--- config.mk ---
export PLATFORM = asap7
export DESIGN_NAME = ntt_stage_sequencer
export DESIGN_NICKNAME = d
export VERILOG_FILES = /design/src/rtl/ntt_stage_sequencer.sv
export SDC_FILE = /design/constraint.sdc
export NUM_CORES = 1
export LEC_CHECK = 0
export ABC_AREA = 1
export ABC_CLOCK_PERIOD_IN_PS = 160
export CAP_MARGIN = 30
export CORE_MARGIN = 1
export CORE_UTILIZATION = 30
export CORNER = BC
export CTS_BUF_LIST = BUFx4_ASAP7_75t_R BUFx8_ASAP7_75t_R
export DETAILED_ROUTE_END_ITERATION = 6
export DONT_BUFFER_PORTS = 1
export MAX_ROUTING_LAYER = M5
export PLACE_DENSITY_LB_ADDON = 0.25
export SLEW_MARGIN = 15
export SYNTH_ARGS = -nofsm -noshare
export SYNTH_HDL_FRONTEND = slang
export SYNTH_SLANG_ARGS = --single-unit
--- constraint.sdc ---
# times in ps, capacitances in fF
create_clock -name clk -period 160 [get_ports clk]
set_input_delay 16 -clock clk [delete_from_list [all_inputs] [get_ports clk]]
set_output_delay 16 -clock clk [all_outputs]
set_load 5 [all_outputs]
--- src/rtl/ntt_stage_sequencer.sv ---
// Stage controller for the 257-point NTT memory subsystem: sequences stage/incr/soft_reset of mem_control.
// Optional abort path (ports abort/aborted) is compiled in when NTT_SEQ_ABORT_EN is defined.
module ntt_stage_sequencer #(
  parameter int STAGE_LEN  = 85,
  parameter int NUM_STAGES = 3,
  parameter int DRAIN_CYC  = 4,
  localparam int CNT_W = $clog2(STAGE_LEN + 1)
) (
  input  logic             clk,
  input  logic             reset_n,
  input  logic             start,
  input  logic             stall,
`ifdef NTT_SEQ_ABORT_EN
  input  logic             abort,
  output logic             aborted,
`endif
  output logic             busy,
  output logic             done,
  output logic [1:0]       stage,
  output logic             incr,
  output logic             soft_reset,
  output logic [CNT_W-1:0] step_cnt
);

  // state | meaning
  // IDLE  | waiting for start
  // CLR   | one-cycle soft_reset of mem_control at stage entry
  // RUN   | issuing incr strobes, held off by stall
  // DRAIN | butterfly pipeline flush after the last incr
  // DONE  | one-cycle done pulse
  // ABORT | one-cycle soft_reset after an abort
  typedef enum logic [2:0] {S_IDLE, S_CLR, S_RUN, S_DRAIN, S_DONE, S_ABORT} state_t;

  localparam int DRN_W = (DRAIN_CYC > 0) ? $clog2(DRAIN_CYC + 1) : 1;
  localparam logic [CNT_W-1:0] LAST_STEP  = CNT_W'(STAGE_LEN - 1);
  localparam logic [DRN_W-1:0] DRN_LOAD   = (DRAIN_CYC > 0) ? DRN_W'(DRAIN_CYC - 1) : '0;
  localparam logic [1:0]       LAST_STAGE = 2'(NUM_STAGES - 1);

  state_t           state, state_nxt;
  logic [1:0]       stage_nxt;
  logic [CNT_W-1:0] step_nxt;
  logic [DRN_W-1:0] drn_cnt, drn_nxt;
  logic             stage_end;
  logic             abort_req;

`ifdef NTT_SEQ_ABORT_EN
  assign abort_req = abort;
  assign aborted   = (state == S_ABORT);
`else
  assign abort_req = 1'b0;
`endif

  always_ff @(posedge clk) begin
    if (!reset_n) begin
      state    <= S_IDLE;
      stage    <= '0;
      step_cnt <= '0;
      drn_cnt  <= '0;
    end else begin
      state    <= state_nxt;
      stage    <= stage_nxt;
      step_cnt <= step_nxt;
      drn_cnt  <= drn_nxt;
    end
  end

  always_comb begin
    state_nxt  = state;
    stage_nxt  = stage;
    step_nxt   = step_cnt;
    drn_nxt    = drn_cnt;
    busy       = 1'b0;
    done       = 1'b0;
    incr       = 1'b0;
    soft_reset = 1'b0;
    stage_end  = 1'b0;

    unique case (state)
      S_IDLE: begin
        if (start) begin
          state_nxt = S_CLR;
          stage_nxt = '0;
        end
      end
      S_CLR: begin
        busy       = 1'b1;
        soft_reset = 1'b1;
        step_nxt   = '0;
        state_nxt  = S_RUN;
      end
      S_RUN: begin
        busy = 1'b1;
        incr = !stall;
        if (incr) begin
          step_nxt = step_cnt + 1'b1;
          if (step_cnt == LAST_STEP) begin
            if (DRAIN_CYC > 0) begin
              state_nxt = S_DRAIN;
              drn_nxt   = DRN_LOAD;
            end else begin
              stage_end = 1'b1;
            end
          end
        end
      end
      S_DRAIN: begin
        busy = 1'b1;
        if (drn_cnt == '0) stage_end = 1'b1;
        else               drn_nxt   = drn_cnt - 1'b1;
      end
      S_DONE: begin
        done      = 1'b1;
        stage_nxt = '0;
        state_nxt = S_IDLE;
      end
      S_ABORT: begin
        soft_reset = 1'b1;
        state_nxt  = S_IDLE;
      end
      default: state_nxt = S_IDLE;
    endcase

    if (stage_end) begin
      if (stage == LAST_STAGE) begin
        state_nxt = S_DONE;
      end else begin
        stage_nxt = stage + 1'b1;
        state_nxt = S_CLR;
      end
    end

    // abort wins over any stage-end decision made this cycle
    if (abort_req && busy) begin
      state_nxt = S_ABORT;
      stage_nxt = '0;
      step_nxt  = '0;
      drn_nxt   = '0;
    end
  end

endmodule

* Yosys cells after proc, flatten, opt, wreduce, memory -nomap -nowiden
Cells that the tools add are included.
** Storage, ports and cells
- Flip-flop bits (word level) :: 15
- Input port bits :: 4
- Output and inout port bits :: 13
- Word-level logic and storage cells :: 51
** Operators by class
- Equality and inequality tests :: 14
- $add $sub $neg :: 3
- Reduce and logical (&&, ||, !) cells :: 10
- Multiplexer cells :: 20
** Operators by type and width (count)
- $mux W3 :: 6
- $pmux W7 S2 :: 1
- $pmux W3 S4 :: 1
- $ne A3 B3 Y1 const B :: 3
- $ne A2 B2 Y1 const B :: 4
- $reduce_and A4 Y1 :: 2
- $add A7 B1 Y7 const B :: 1
- $eq A7 B7 Y1 const B :: 1
- $mux W7 :: 1
- $eq A3 B2 Y1 const B :: 2
- $eq A3 B3 Y1 const B :: 2
- $logic_not A3 Y1 :: 2
- $mux W1 :: 6
- $mux W2 :: 3
- $pmux W3 S2 :: 1
- $pmux W2 S2 :: 1
- $reduce_bool A2 Y1 :: 2
- $eq A3 B1 Y1 const B :: 1
- $reduce_or A3 Y1 :: 1
- $sub A3 B1 Y3 const B :: 1
- $add A2 B1 Y2 const B :: 1
- $eq A2 B2 Y1 const B :: 1
- $reduce_and A2 Y1 :: 1
- $reduce_or A2 Y1 :: 1
- $logic_not A1 Y1 :: 1

* Depth between registers and ports, before layout
Gate-level depths: netlist of the first run.
- Depth in word-level cells :: 5
- Mapped depth :: 9
- Gate-level depth less buffers :: 8

* Worst setup path after synthesis of the first run
OpenSTA, ideal clock, no wires.
- Path kind :: register to register
- Start :: register state[2]
- End :: register step_cnt[3]
- Data required time :: 144.6 ps
- Library setup time :: 15.4 ps
- Arrival time :: 154.5 ps
- Slack :: -9.8 ps
- Cell stages (with the launch flop) :: 9
- Cells stage by stage :: DFFHQNx1 BUFx6f NAND2x2 NOR2x2 AND2x4 NOR2x2 NAND2x2 XOR2x1 NOR2x2
** On the way
- Longest elaborated chain between the ends :: 3
- Elaborated cells on any way between the ends :: 6
- Classes of those cells :: eq/ne: 3; mux: 1; reduce/logical: 2
** Ends and longest elaborated chain
- start, declared :: line 39 : state_t state, state_nxt;
- start signal, assigned :: line 60 : state <= state_nxt;
- $eq A3 B2 Y1 or $eq A3 B1 Y1 (tied branches) :: line 78 : unique case (state)
- $ne A2 B2 Y1 (no source line) or $reduce_bool A2 Y1 (tied branches)
- $reduce_and A2 Y1 (no source line)
- end signal, assigned :: line 62 : step_cnt <= step_nxt;
- end, declared :: line 22 : output logic [CNT_W-1:0] step_cnt
Parallel ways exist; a longest one is shown, timed or not.
A chain may end at the register's enable or synchronous reset.

* Worst setup path after layout of the first run
- Start :: register state[0]
- End :: output incr
** On the way
- Longest elaborated chain between the ends :: 2
** Ends and longest elaborated chain
- $eq A3 B2 Y1 :: line 78
- $mux W1 :: line 78
- end, declared :: line 20 : output logic incr,
No other way between the ends.

==> results of run 1 <==
==> cell type report <==
| cell class | instances | area share (%) |
|---|---|---|
| sequential | 15 | 21.01 |
| inverter | 24 | 5.602 |
| multi-input combinational | 79 | 43.70 |
| timing repair buffer | 43 | 20.73 |
| tap | 50 | 7.003 |
| clock buffer | 4 | 1.961 |
==> registers in the layout (all words and copies together) (netlist names) <==
name,cells
drn_cnt,3
state,3
stage,2
step_cnt,7
==> metrics by stage <==
stage,total power (W),worst slack [ps]
floorplan,0.0005763,-8.702
global placement,0.0007345,-2.347
detailed placement,0.0007368,-4.941
CTS,0.0009110,-4.413
global route,0.0009938,-8.896
finish,0.0009610,-4.031
==> worst min-delay path by stage <==
stage / slack, ps / to / start
floorplan: 15 / step_cnt[1]$_SDFFE_PN0P_ / reset_n
global placement: 15 / step_cnt[1]$_SDFFE_PN0P_ / reset_n
detailed placement: 15 / step_cnt[1]$_SDFFE_PN0P_ / reset_n
CTS: 2 / state[0]$_SDFFE_PN0P_ / reset_n
global route: 4 / step_cnt[5]$_SDFFE_PN0P_ / reset_n
finish: 1 / step_cnt[5]$_SDFFE_PN0P_ / reset_n
==> cells in the mapped netlist <==
cell type	n
INVx1	22
AO21x2	1
NAND2x1	5
XOR2x1	1
AND2x4	1
DFFHQNx1	15
OA21x2	7
OAI21x1	5
OR4x1	2
AO21x1	8
XOR2x2	2
BUFx6f	3
NAND3x1	5
AND3x1	5
INVx2	1
AND4x1	2
AOI211x1	2
AOI21x1	11
NOR2x1	10
INVx3	1
AND2x2	3
NAND2x2	6
NOR2x2	3
==> worst max-delay path, delay by kind of cell (launching register included) <==
kind / cells / cell delay (ps)
buffers and inverters: 2 / 31
and+or+nand+nor: 3 / 40
DFF: 1 / 38
==> per-layer routing <==
layer	GRT usage (%)	vias up	part of all wire [%]
M7	-	-	0
M6	-	0	0
M5	1.091	0	2.9
M4	1.979	12	5.8
M3	9.470	44	49
M2	10.62	581	42
M1	-	475	-
==> logic make-up (layout without fill, tap and decap cells) <==
| kind of cell | after synthesis | count (layout) | synth area share [%] |
|---|---|---|---|
| XOR/XNOR | 3 | 3 | 3.346 |
| AO/OA/AOI/OAI | 34 | 34 | 25.20 |
| buffers and inverters | 27 | 71 | 10.33 |
| AND/OR/NAND/NOR | 42 | 42 | 31.59 |
| flip-flops | 15 | 15 | 29.53 |
==> timing repair <==
item,CTS,global route
hold buffers,4,0
endpoints found under the hold margin,5,0
resized for setup,7,10
setup endpoints to repair,8,13
setup buffers,10,2
pin swaps,8,7
==> power by group <==
part	switching, W	total [W]	internal, W
registers	0.0000141	0.000195	0.000181
clock network	0.0000457	0.000105	0.0000596
logic	0.000332	0.000661	0.000329
==> impl_metrics.prom, run 1 <==
# TYPE chip_impl_metric gauge
chip_impl_metric{name="power.leakage",unit="nW"} 15.05
chip_impl_metric{name="route.m3.wl",unit="um"} 136
chip_impl_metric{name="filler_cell_count",unit=""} 255
chip_impl_metric{name="setup_slack_reg_to_reg",unit="ps"} -2
chip_impl_metric{name="synth.yosys.seq_area_share",unit="%"} 29.53
chip_impl_info{name="setup.worst_path.end",value="incr"} 1
chip_impl_metric{name="power.ir.vdd_worst",unit="V"} 0.009155
chip_impl_metric{name="period_share",unit="%"} 102.5
chip_impl_info{name="crit-reg2reg-capture",value="state[1]$_SDFFE_PN0P_"} 1
chip_impl_info{name="synth_area_leaders",value="DFFHQNx1 30%, AOI21x1 8.7%, INVx1 6.5%, NAND2x2 5.9%, NOR2x1 5.9%"} 1
chip_impl_metric{name="syn-cell-area",unit="um2"} 14.81
chip_impl_metric{name="synth_unique_cells",unit=""} 23
chip_impl_metric{name="total_routed_wire_length_on_the_m2_layer",unit="um"} 115
chip_impl_metric{name="first_global_vias",unit=""} 1130
chip_impl_metric{name="syn_area_per_cell",unit="um2"} 0.1224
chip_impl_metric{name="drt_pre_antenna_iters",unit=""} 4
chip_impl_metric{name="dp_cells",unit=""} 195
chip_impl_metric{name="totalNegativeSetupSlack",unit="ps"} -10.20
chip_impl_info{name="failed_checks",value="negative setup slack"} 1
chip_impl_metric{name="critPathMaxStageDelay",unit="ps"} 38
chip_impl_metric{name="timing.clock.skew",unit="ps"} 1.477
chip_impl_metric{name="dieArea",unit="um2"} 81.47
chip_impl_metric{name="cp.required",unit="ps"} 144
chip_impl_metric{name="utilization",unit="%"} 44.28
chip_impl_metric{name="design_area",unit="um2"} 20.82
chip_impl_info{name="worstHoldPathType",value="in -> reg"} 1
chip_impl_metric{name="die_w",unit="um"} 9.026
chip_impl_metric{name="cts-buffers-inserted",unit=""} 3
chip_impl_info{name="tritoncts",value="done"} 1
chip_impl_info{name="crit_path_start_kind",value="flip-flop"} 1
chip_impl_metric{name="area_delta_synth_final",unit="%"} 40.55
chip_impl_metric{name="worst_slack",unit="ps"} -4.031
chip_impl_metric{name="setup_viol_count_final",unit=""} 4
chip_impl_metric{name="netlist.area_leader.share",unit="%"} 29.53
chip_impl_metric{name="n_antenna_cell",unit=""} 0
chip_impl_metric{name="cap_violations",unit=""} 0
chip_impl_metric{name="htreeDepth",unit=""} 1
chip_impl_metric{name="slew_headroom",unit="%"} 75.41
chip_impl_metric{name="grt_pass1_wl",unit="um"} 486
chip_impl_metric{name="gpl.final_weighted_congestion",unit=""} 0.5581
chip_impl_metric{name="wl_m4",unit="um"} 16
chip_impl_info{name="status",value="finished with violations"} 1
chip_impl_metric{name="route.detailed.wl_per_inst",unit="um"} 1.288
chip_impl_info{name="worst_path_max_delay_cell",value="DFFHQNx1"} 1
chip_impl_info{name="root_buffer",value="BUFx4"} 1
chip_impl_metric{name="port-buffer-count",unit=""} 0
chip_impl_metric{name="postSynthCellCount",unit=""} 121
chip_impl_info{name="layout.cells.most_common_list",value="28 x BUFx3, 19 x INVx1, 15 x DFFHQNx1"} 1
chip_impl_metric{name="postSynthRegisterBits",unit=""} 15
chip_impl_metric{name="multi_input_area",unit="um2"} 9.098
chip_impl_info{name="critPathLaunch",value="state[0]$_SDFFE_PN0P_"} 1
chip_impl_metric{name="viasPerCell",unit=""} 5.172
chip_impl_metric{name="placement.cell_area",unit="um2"} 18.43
chip_impl_metric{name="post_layout_nonfiller_instances",unit=""} 215
chip_impl_metric{name="drt.antenna.violating_nets",unit=""} 0
chip_impl_metric{name="hold_ws",unit="ps"} 1.167
chip_impl_metric{name="max-clock-path-buffers",unit=""} 2
chip_impl_metric{name="synth-warning-count",unit=""} 1
chip_impl_metric{name="number_of_hold_violations_in_the_final_report",unit=""} 0
chip_impl_metric{name="achievable-frequency",unit="MHz"} 6096
chip_impl_metric{name="cts.reportedPaths.clkPinSlew",unit="ps"} 14
chip_impl_info{name="worst_setup_path_end_kind",value="output port"} 1
chip_impl_metric{name="reg2regPathDepth",unit=""} 8
chip_impl_metric{name="power.density_cell_area",unit="nW/um2"} 46160
chip_impl_info{name="cpMostUsedCell",value="BUFx6f"} 1
chip_impl_metric{name="worstHoldPathCells",unit=""} 2
chip_impl_metric{name="via_count",unit=""} 1112
chip_impl_metric{name="final_period_minus_worst_setup_slack",unit="ps"} 164.0
chip_impl_metric{name="critPathArrivalTime",unit="ps"} 148
chip_impl_metric{name="max_slew.worst_pin.slew",unit="ps"} 78.70
chip_impl_metric{name="route.detailed.drc",unit=""} 0
chip_impl_metric{name="std_cell_rows",unit=""} 25
chip_impl_metric{name="timing.critical_path.fanout_max",unit=""} 4
chip_impl_metric{name="grt_start_max_net_pins",unit=""} 11
chip_impl_metric{name="pin_count",unit=""} 17
chip_impl_metric{name="grt_util_all_layers",unit="%"} 6.220
chip_impl_metric{name="placeableCoreArea",unit="um2"} 47.02
chip_impl_metric{name="globalRoute.totalOverflow",unit=""} 0
chip_impl_info{name="regToRegStartpoint",value="state[0]$_SDFFE_PN0P_"} 1
chip_impl_info{name="final_common_cell",value="BUFx3"} 1
chip_impl_metric{name="clock_sink_count",unit=""} 15
chip_impl_info{name="grt_setup_unrepaired",value="yes"} 1
chip_impl_metric{name="clk_latency",unit="ps"} 37
chip_impl_metric{name="synthesis.nets",unit=""} 125
chip_impl_metric{name="slew_viol_final",unit=""} 0
chip_impl_metric{name="place_hpwl",unit="um"} 225.2
chip_impl_metric{name="final_layout_size_suffix_gt1_share",unit="%"} 46.06
chip_impl_metric{name="routed_wl",unit="um"} 277
chip_impl_metric{name="register_area",unit="um2"} 4.374
chip_impl_info{name="synth_top_area_cell",value="DFFHQNx1"} 1
chip_impl_metric{name="drt_iter0_drc",unit=""} 19
chip_impl_info{name="timing_worst_setup_path_type",value="reg -> out"} 1
chip_impl_metric{name="chipHeight",unit="um"} 9.026
chip_impl_metric{name="floorplan.initialDensity",unit="%"} 31.50
chip_impl_info{name="timing.critical_path.cells",value="BUFx6f -> NAND2x2 -> NOR2x2 -> AND2x4 -> BUFx6f"} 1
chip_impl_metric{name="nets",unit=""} 170
Power figures use the tool's default switching activity.
==> inputs of run 2 (changes only) <==
==> constraint.sdc (replaced) <==
# times in ps, capacitances in fF
create_clock -name clk -period 160 [get_ports clk]
set_input_delay 8 -clock clk [delete_from_list [all_inputs] [get_ports clk]]
set_output_delay 8 -clock clk [all_outputs]
set_load 5 [all_outputs]
==> run 2 against run 1 <==
Against the previous run: the flow now finishes without violations; global-route usage grew 0.058 points; clock skew shrank 0.14 ps; design area shrank 0.42%; die area is the same; wire length grew 2.9%; critical path type unchanged; largest cell class unchanged; largest power group unchanged.
==> impl_metrics.prom, run 2 (synthesis results as in run 1) <==
# TYPE chip_impl_metric gauge
chip_impl_metric{name="report.power.total",unit="W"} 0.0009079
chip_impl_metric{name="hold_ws",unit="ps"} 0.8068
chip_impl_metric{name="htreeDepth",unit=""} 1
chip_impl_metric{name="dieArea",unit="um2"} 81.47
chip_impl_metric{name="n_antenna_cell",unit=""} 0
chip_impl_metric{name="chipHeight",unit="um"} 9.026
chip_impl_metric{name="clock_sink_count",unit=""} 15
chip_impl_metric{name="power.ir.vdd_worst",unit="V"} 0.007729
chip_impl_metric{name="std_cell_rows",unit=""} 25
chip_impl_metric{name="route.detailed.wl_per_inst",unit="um"} 1.313
chip_impl_info{name="final_common_cell",value="BUFx3"} 1
chip_impl_info{name="tritoncts",value="done"} 1
chip_impl_metric{name="drt_pre_antenna_iters",unit=""} 2
chip_impl_metric{name="max-clock-path-buffers",unit=""} 2
chip_impl_metric{name="final_layout_size_suffix_gt1_share",unit="%"} 46.11
chip_impl_metric{name="post_layout_nonfiller_instances",unit=""} 217
chip_impl_info{name="largest-register",value="step_cnt"} 1
chip_impl_metric{name="power.leakage",unit="nW"} 14.73
chip_impl_metric{name="critPathMaxStageDelay",unit="ps"} 47
chip_impl_info{name="status",value="completed"} 1
chip_impl_metric{name="max_slew.worst_pin.slew",unit="ps"} 46.41
chip_impl_metric{name="drt_iter0_drc",unit=""} 8
chip_impl_info{name="grt_setup_unrepaired",value="yes"} 1
chip_impl_metric{name="filler_cell_count",unit=""} 251
chip_impl_info{name="worst_setup_path_end_kind",value="output port"} 1
chip_impl_info{name="largestRegisters",value="step_cnt (7), drn_cnt (3), state (3)"} 1
chip_impl_metric{name="slew_viol_final",unit=""} 0
chip_impl_metric{name="die_w",unit="um"} 9.026
chip_impl_metric{name="slew_headroom",unit="%"} 85.50
chip_impl_metric{name="number_of_hold_violations_in_the_final_report",unit=""} 0
chip_impl_info{name="worst_path_max_delay_cell",value="DFFHQNx1"} 1
chip_impl_metric{name="dp_cells",unit=""} 195
chip_impl_metric{name="drt.antenna.violating_nets",unit=""} 0
chip_impl_metric{name="grt_util_all_layers",unit="%"} 6.278
chip_impl_metric{name="placement.cell_area",unit="um2"} 18.43
chip_impl_metric{name="design_area",unit="um2"} 20.73
chip_impl_metric{name="final_period_minus_worst_setup_slack",unit="ps"} 157.5
chip_impl_metric{name="globalRoute.totalOverflow",unit=""} 0
chip_impl_info{name="worstHoldPathType",value="in -> reg"} 1
chip_impl_metric{name="floorplan.initialDensity",unit="%"} 31.50
chip_impl_metric{name="achievable-frequency",unit="MHz"} 6348
chip_impl_metric{name="nets",unit=""} 172
chip_impl_info{name="timing_worst_setup_path_type",value="reg -> out"} 1
chip_impl_metric{name="area_delta_synth_final",unit="%"} 39.96
chip_impl_metric{name="setup_viol_count_final",unit=""} 0
chip_impl_metric{name="port-buffer-count",unit=""} 0
chip_impl_metric{name="power.density_cell_area",unit="nW/um2"} 43790
chip_impl_info{name="cpMostUsedCell",value="BUFx6f"} 1
chip_impl_info{name="crit_path_start_kind",value="flip-flop"} 1
chip_impl_info{name="timing.critical_path.cells",value="BUFx6f -> NAND2x2 -> INVx3 -> BUFx3 -> BUFx6f"} 1
chip_impl_metric{name="clk_latency",unit="ps"} 37
chip_impl_metric{name="timing.critical_path.fanout_max",unit=""} 4
chip_impl_metric{name="gpl.final_weighted_congestion",unit=""} 0.5581
chip_impl_metric{name="route.detailed.drc",unit=""} 0
chip_impl_metric{name="cp.required",unit="ps"} 152
chip_impl_metric{name="placeableCoreArea",unit="um2"} 47.02
chip_impl_metric{name="period_share",unit="%"} 98.46
chip_impl_metric{name="viasPerCell",unit=""} 5.078
chip_impl_metric{name="timing.clock.skew",unit="ps"} 1.332
chip_impl_metric{name="place_hpwl",unit="um"} 225.2
chip_impl_metric{name="critPathArrivalTime",unit="ps"} 150
chip_impl_metric{name="pin_count",unit=""} 17
chip_impl_metric{name="cap_violations",unit=""} 0
chip_impl_info{name="root_buffer",value="BUFx4"} 1
chip_impl_info{name="layout.cells.most_common_list",value="26 x BUFx3, 21 x INVx1, 15 x DFFHQNx1"} 1
chip_impl_metric{name="cts.reportedPaths.clkPinSlew",unit="ps"} 14
chip_impl_metric{name="largest_reg_flops",unit=""} 7
chip_impl_metric{name="grt_pass1_wl",unit="um"} 489
chip_impl_metric{name="grt_start_max_net_pins",unit=""} 9
chip_impl_metric{name="routed_wl",unit="um"} 285
chip_impl_metric{name="via_count",unit=""} 1102
chip_impl_metric{name="first_global_vias",unit=""} 1111
chip_impl_metric{name="cts-buffers-inserted",unit=""} 3
## run 2: changes by cell type in the layout (fill, tap and decap cells not counted), sizes merged
cell / previous run / this run
BUF: 47 / 49
## run 2: repair_timing
| action | CTS | global route |
|---|---|---|
| setup endpoints to repair | 7 | 10 |
| hold endpoints to repair | 11 | 0 |
| setup buffers | 6 | 2 |
| pin swaps | 2 | 9 |
| gates resized for setup | 4 | 9 |
| hold buffers | 10 | 0 |
## run 2: final cells by class
class                           count  area, um2  share of cell area (%)
Timing Repair Buffer               45      4.287                   20.68
Clock buffer                        4     0.4082                   1.969
Tap cell                           50      1.458                   7.032
Inverter                           24      1.123                   5.415
Multi-Input combinational cell     79      9.083                   43.81
Sequential cell                    15      4.374                   21.10
## run 2: worst paths after layout
| check | from | to | slack (ps) | cells after the start |
|---|---|---|---|---|
| hold / removal | reset_n | step_cnt[0]$_SDFFE_PN0P_ | 0.8 | 4 |
| hold reg to reg | drn_cnt[0]$_SDFFE_PN0P_ | drn_cnt[0]$_SDFFE_PN0P_ | 39 | 1 |
| setup / recovery | state[2]$_SDFFE_PN0P_ | busy | 2 | 5 |
| setup reg to reg | state[0]$_SDFFE_PN0P_ | step_cnt[2]$_SDFFE_PN0P_ | 2 | 8 |
## run 2: where the power goes
part | switching [W] | internal (W) | total (W) | leakage (nW)
combinational | 0.000318 | 0.000289 | 0.000607 | 12.0
sequential | 0.0000140 | 0.000181 | 0.000195 | 2.46
clock | 0.0000462 | 0.0000596 | 0.000106 | 0.304
total | 0.000378 | 0.000530 | 0.000908 | 14.7
## run 2: worst max-delay path, delay by kind of cell (launching register included)
family / cells / cell delay, ps
buffers and inverters: 4 / 54
DFF: 1 / 47
and+or+nand+nor: 1 / 9
## run 2: per-layer routing
| layer | vias up | wire length (um) | global-route usage [%] |
|---|---|---|---|
| M1 | 480 | - | - |
| M2 | 574 | 120 | 10.99 |
| M3 | 36 | 136 | 9.310 |
| M4 | 12 | 20 | 1.979 |
| M5 | 0 | 9 | 1.145 |
| M6 | 0 | 0 | - |
| M7 | - | 0 | - |
## run 2: stage by stage
stage	utilization [%]	setup TNS (ps)	worst slack [ps]
floorplan	-	-8.995	-8.702
global placement	39.19	-4.530	-2.347
detailed placement	39.19	-13.83	-4.941
CTS	43.07	-1.073	-0.6708
global route	44.09	-13.06	-3.248
finish	44.09	0	2.458
==> inputs of run 3 (changes only) <==
--- a/config.mk
+++ b/config.mk
@@ -5,7 +5,6 @@
 export SDC_FILE = /design/constraint.sdc
 export NUM_CORES = 1
 export LEC_CHECK = 0
-export ABC_AREA = 1
 export ABC_CLOCK_PERIOD_IN_PS = 160
 export CAP_MARGIN = 30
 export CORE_MARGIN = 1
@@ -20,3 +19,4 @@
 export SYNTH_ARGS = -nofsm -noshare
 export SYNTH_HDL_FRONTEND = slang
 export SYNTH_SLANG_ARGS = --single-unit
+export TNS_END_PERCENT = 50
==> run 3 against run 2 <==
Against the previous run: first-iteration DRC count increased by 38%; critical path depth unchanged; critical path type is now reg -> reg; utilization decreased by 3.6 points; combinational power down 53%; sequential power about the same; global-route usage down 0.53 points; total power down 36%; die area shrank 14%; worst setup slack got worse by 1.2 ps; clock power is essentially flat; count of clock-buffer cells in the layout unchanged.
==> impl_metrics.prom, run 3 <==
# TYPE chip_impl_metric gauge
chip_impl_metric{name="synth_unique_cells",unit=""} 24
chip_impl_metric{name="placeableCoreArea",unit="um2"} 39.23
chip_impl_metric{name="power.leakage",unit="nW"} 10.85
chip_impl_metric{name="hold_ws",unit="ps"} 3.700
chip_impl_metric{name="htreeDepth",unit=""} 1
chip_impl_metric{name="floorplan.initialDensity",unit="%"} 31.07
chip_impl_metric{name="power.ir.vdd_worst",unit="V"} 0.007389
chip_impl_metric{name="routed_wl",unit="um"} 237
chip_impl_metric{name="viasPerCell",unit=""} 5.564
chip_impl_info{name="largest-register",value="step_cnt"} 1
chip_impl_metric{name="critPathArrivalTime",unit="ps"} 193
chip_impl_metric{name="port-buffer-count",unit=""} 0
chip_impl_metric{name="timing.critical_path.fanout_max",unit=""} 4
chip_impl_metric{name="syn_area_per_cell",unit="um2"} 0.1183
chip_impl_metric{name="via_count",unit=""} 957
chip_impl_metric{name="share_of_synthesized_cell_area_in_and_or_nand_and_nor_gates",unit="%"} 24.52
chip_impl_metric{name="wl_m4",unit="um"} 11
chip_impl_metric{name="cts-buffers-inserted",unit=""} 3
chip_impl_metric{name="grt_start_max_net_pins",unit=""} 11
chip_impl_info{name="synth_area_leaders",value="DFFHQNx1 36%, OA211x2 11%, AND3x1 6.5%, INVx1 6.5%, OA21x2 5.0%"} 1
chip_impl_metric{name="cp_num_buf_inv",unit=""} 1
chip_impl_metric{name="synth.yosys.seq_area_share",unit="%"} 35.89
chip_impl_info{name="crit_path_start_kind",value="flip-flop"} 1
chip_impl_info{name="status",value="completed"} 1
chip_impl_info{name="final_common_cell",value="BUFx3"} 1
chip_impl_metric{name="first_global_vias",unit=""} 942
chip_impl_info{name="most_frequently_used_flop_master_after_synthesis",value="DFFHQNx1"} 1
chip_impl_metric{name="route.detailed.drc",unit=""} 0
chip_impl_metric{name="cp.required",unit="ps"} 194
chip_impl_metric{name="final_layout_size_suffix_gt1_share",unit="%"} 48.41
chip_impl_metric{name="max_slew.worst_pin.slew",unit="ps"} 40.46
chip_impl_metric{name="grt_pass1_wl",unit="um"} 384
chip_impl_metric{name="max-clock-path-buffers",unit=""} 2
chip_impl_metric{name="netlist.area_leader.share",unit="%"} 35.89
chip_impl_metric{name="worst_slack",unit="ps"} 1.297
chip_impl_metric{name="synth-warning-count",unit=""} 1
chip_impl_metric{name="placement.cell_area",unit="um2"} 14.80
chip_impl_metric{name="utilization",unit="%"} 40.51
chip_impl_metric{name="clk_latency",unit="ps"} 37
chip_impl_metric{name="cts.reportedPaths.clkPinSlew",unit="ps"} 14
chip_impl_info{name="tritoncts",value="done"} 1
chip_impl_metric{name="setup_viol_count_final",unit=""} 0
chip_impl_metric{name="n_antenna_cell",unit=""} 0
chip_impl_metric{name="period_share",unit="%"} 99.19
chip_impl_metric{name="design_area",unit="um2"} 15.89
chip_impl_metric{name="final_period_minus_worst_setup_slack",unit="ps"} 158.7
chip_impl_metric{name="postSynthCellCount",unit=""} 103
chip_impl_metric{name="slew_viol_final",unit=""} 0
chip_impl_metric{name="async_reset_ff_share",unit="%"} 0
chip_impl_metric{name="die_w",unit="um"} 8.374
chip_impl_metric{name="total_routed_wire_length_on_the_m2_layer",unit="um"} 109
chip_impl_metric{name="multi_input_area",unit="um2"} 6.867
chip_impl_info{name="timing_worst_setup_path_type",value="reg -> reg"} 1
chip_impl_metric{name="route.m3.wl",unit="um"} 108
chip_impl_metric{name="detailedPlace.worstSlack",unit="ps"} -3.690
chip_impl_metric{name="std_cell_rows",unit=""} 23
chip_impl_metric{name="synth_compound_gate_area_share",unit="%"} 28.11
chip_impl_metric{name="filler_cell_count",unit=""} 197
chip_impl_metric{name="dieArea",unit="um2"} 70.12
chip_impl_metric{name="syn-cell-area",unit="um2"} 12.19
chip_impl_metric{name="grt_util_all_layers",unit="%"} 5.751
chip_impl_metric{name="postSynthRegisterBits",unit=""} 15
chip_impl_metric{name="cap_violations",unit=""} 0
chip_impl_info{name="layout.cells.most_common_list",value="17 x BUFx3, 16 x INVx1, 13 x DFFHQNx1"} 1
chip_impl_metric{name="nets",unit=""} 131
chip_impl_metric{name="chipHeight",unit="um"} 8.374
chip_impl_info{name="timing.critical_path.cells",value="INVx2 -> OR3x2 -> AO21x2 -> AO221x1 -> OA211x2"} 1
chip_impl_info{name="synth_top_area_cell",value="DFFHQNx1"} 1
chip_impl_info{name="largestRegisters",value="step_cnt (7), drn_cnt (3), state (3)"} 1
chip_impl_metric{name="timing.clock.skew",unit="ps"} 1.133
chip_impl_metric{name="synthAdderAreaFrac",unit="%"} 0
chip_impl_info{name="cpLargestDelayFamily",value="compound AO/OA/AOI/OAI gates"} 1
chip_impl_metric{name="post_synth_xor_area_fraction",unit="%"} 2.632
chip_impl_info{name="yosysMostFrequentCell",value="INVx1"} 1
chip_impl_metric{name="drt.antenna.violating_nets",unit=""} 0
chip_impl_metric{name="place_hpwl",unit="um"} 189
chip_impl_metric{name="clock_sink_count",unit=""} 15
chip_impl_metric{name="synthesis.nets",unit=""} 107
chip_impl_metric{name="drt_pre_antenna_iters",unit=""} 2
chip_impl_metric{name="totalNegativeSetupSlack",unit="ps"} 0
chip_impl_metric{name="pin_count",unit=""} 17
chip_impl_metric{name="power.density_cell_area",unit="nW/um2"} 36780
chip_impl_metric{name="drt_iter0_drc",unit=""} 11
chip_impl_metric{name="number_of_hold_violations_in_the_final_report",unit=""} 0
chip_impl_metric{name="route.detailed.wl_per_inst",unit="um"} 1.378
chip_impl_metric{name="largest_reg_flops",unit=""} 7
chip_impl_metric{name="area_delta_synth_final",unit="%"} 30.38
chip_impl_info{name="synth_top_cells_by_count",value="18 x INVx1, 15 x DFFHQNx1, 11 x OA211x2"} 1
chip_impl_metric{name="critPathMaxStageDelay",unit="ps"} 46
chip_impl_metric{name="globalRoute.totalOverflow",unit=""} 0
chip_impl_metric{name="achievable-frequency",unit="MHz"} 6301
chip_impl_info{name="worstHoldPathType",value="in -> reg"} 1
chip_impl_info{name="grt_setup_unrepaired",value="yes"} 1
chip_impl_metric{name="slew_headroom",unit="%"} 87.36
chip_impl_metric{name="register_area",unit="um2"} 4.403
chip_impl_metric{name="gpl.final_weighted_congestion",unit=""} 0.5316
chip_impl_info{name="synth_comb_area_leader",value="compound AO/OA/AOI/OAI gates"} 1
chip_impl_info{name="worst_setup_path_end_kind",value="flip-flop"} 1
chip_impl_info{name="worst_path_max_delay_cell",value="DFFHQNx2"} 1
chip_impl_info{name="root_buffer",value="BUFx4"} 1
run 3: cell count changes in the layout (fill, tap and decap cells not counted), moves of 4 or more:
cell | before | now
AND3x1 | 5 | 9
AOI21x1 | 11 | 2
BUFx2 | 10 | 3
BUFx3 | 26 | 17
BUFx6f | 8 | 2
INVx1 | 21 | 16
NAND2x2 | 7 | 0
NAND3x1 | 5 | 0
NOR2x1 | 9 | 3
OA211x2 | 0 | 11
run 3: cell type report:
class,instances,share of cell area (%)
clock buffer,4,2.569
inverter,19,5.505
multi-input combinational,66,43.21
sequential,15,27.71
tap,46,8.440
timing repair buffer,22,12.57
run 3: layer usage:
layer  share of wire [%]  global-route usage [%]
M7                     0                       -
M6                     0                       -
M5                   3.4                   1.779
M4                   4.6                   1.573
M3                    46                   8.295
M2                    46                   9.929
run 3: worst paths after layout:
path	from	to	slack, ps	cells after the start
min reg2reg	drn_cnt[2]$_SDFFE_PN0P_	drn_cnt[2]$_SDFFE_PN0P_	37	1
max reg2reg	state[0]$_SDFFE_PN0P_	state[0]$_SDFFE_PN0P_	1	5
min	reset_n	stage[1]$_SDFF_PN0_	4	3
max	state[0]$_SDFFE_PN0P_	state[0]$_SDFFE_PN0P_	1	5
run 3: logic make-up after synthesis:
family / count (synthesis)
compound gates: 31
xor+xnor: 2
buf+inv: 22
flops: 15
simple gates: 33
run 3: per-stage QoR:
step	std cells	power (W)
floorplan	103	0.0004034
global placement	162	0.0004529
detailed placement	162	0.0004542
CTS	170	0.0005815
global route	172	0.0006055
finish	172	0.0005844
run 3: tightest hold or removal path, stage by stage:
cell    delay, ps
BUFx2          10
BUFx2          19
OA21x2         15
run 3: report_power, final:
group          internal, W  switching (W)  leakage (nW)  total [W]
Sequential        0.000175      0.0000184          2.54   0.000193
Clock            0.0000596      0.0000451         0.304   0.000105
Combinational     0.000137       0.000149          8.00   0.000287
Total             0.000372       0.000213          10.8   0.000584
run 3: repair_timing:
action                                 4_1_cts  5_1_grt
resized for setup                            5        3
setup buffers                                2        2
endpoints found under the hold margin       13        1
pin swaps                                    2        1
hold buffers                                 2        1
cloned                                       0        0
setup endpoints to repair                    3       11
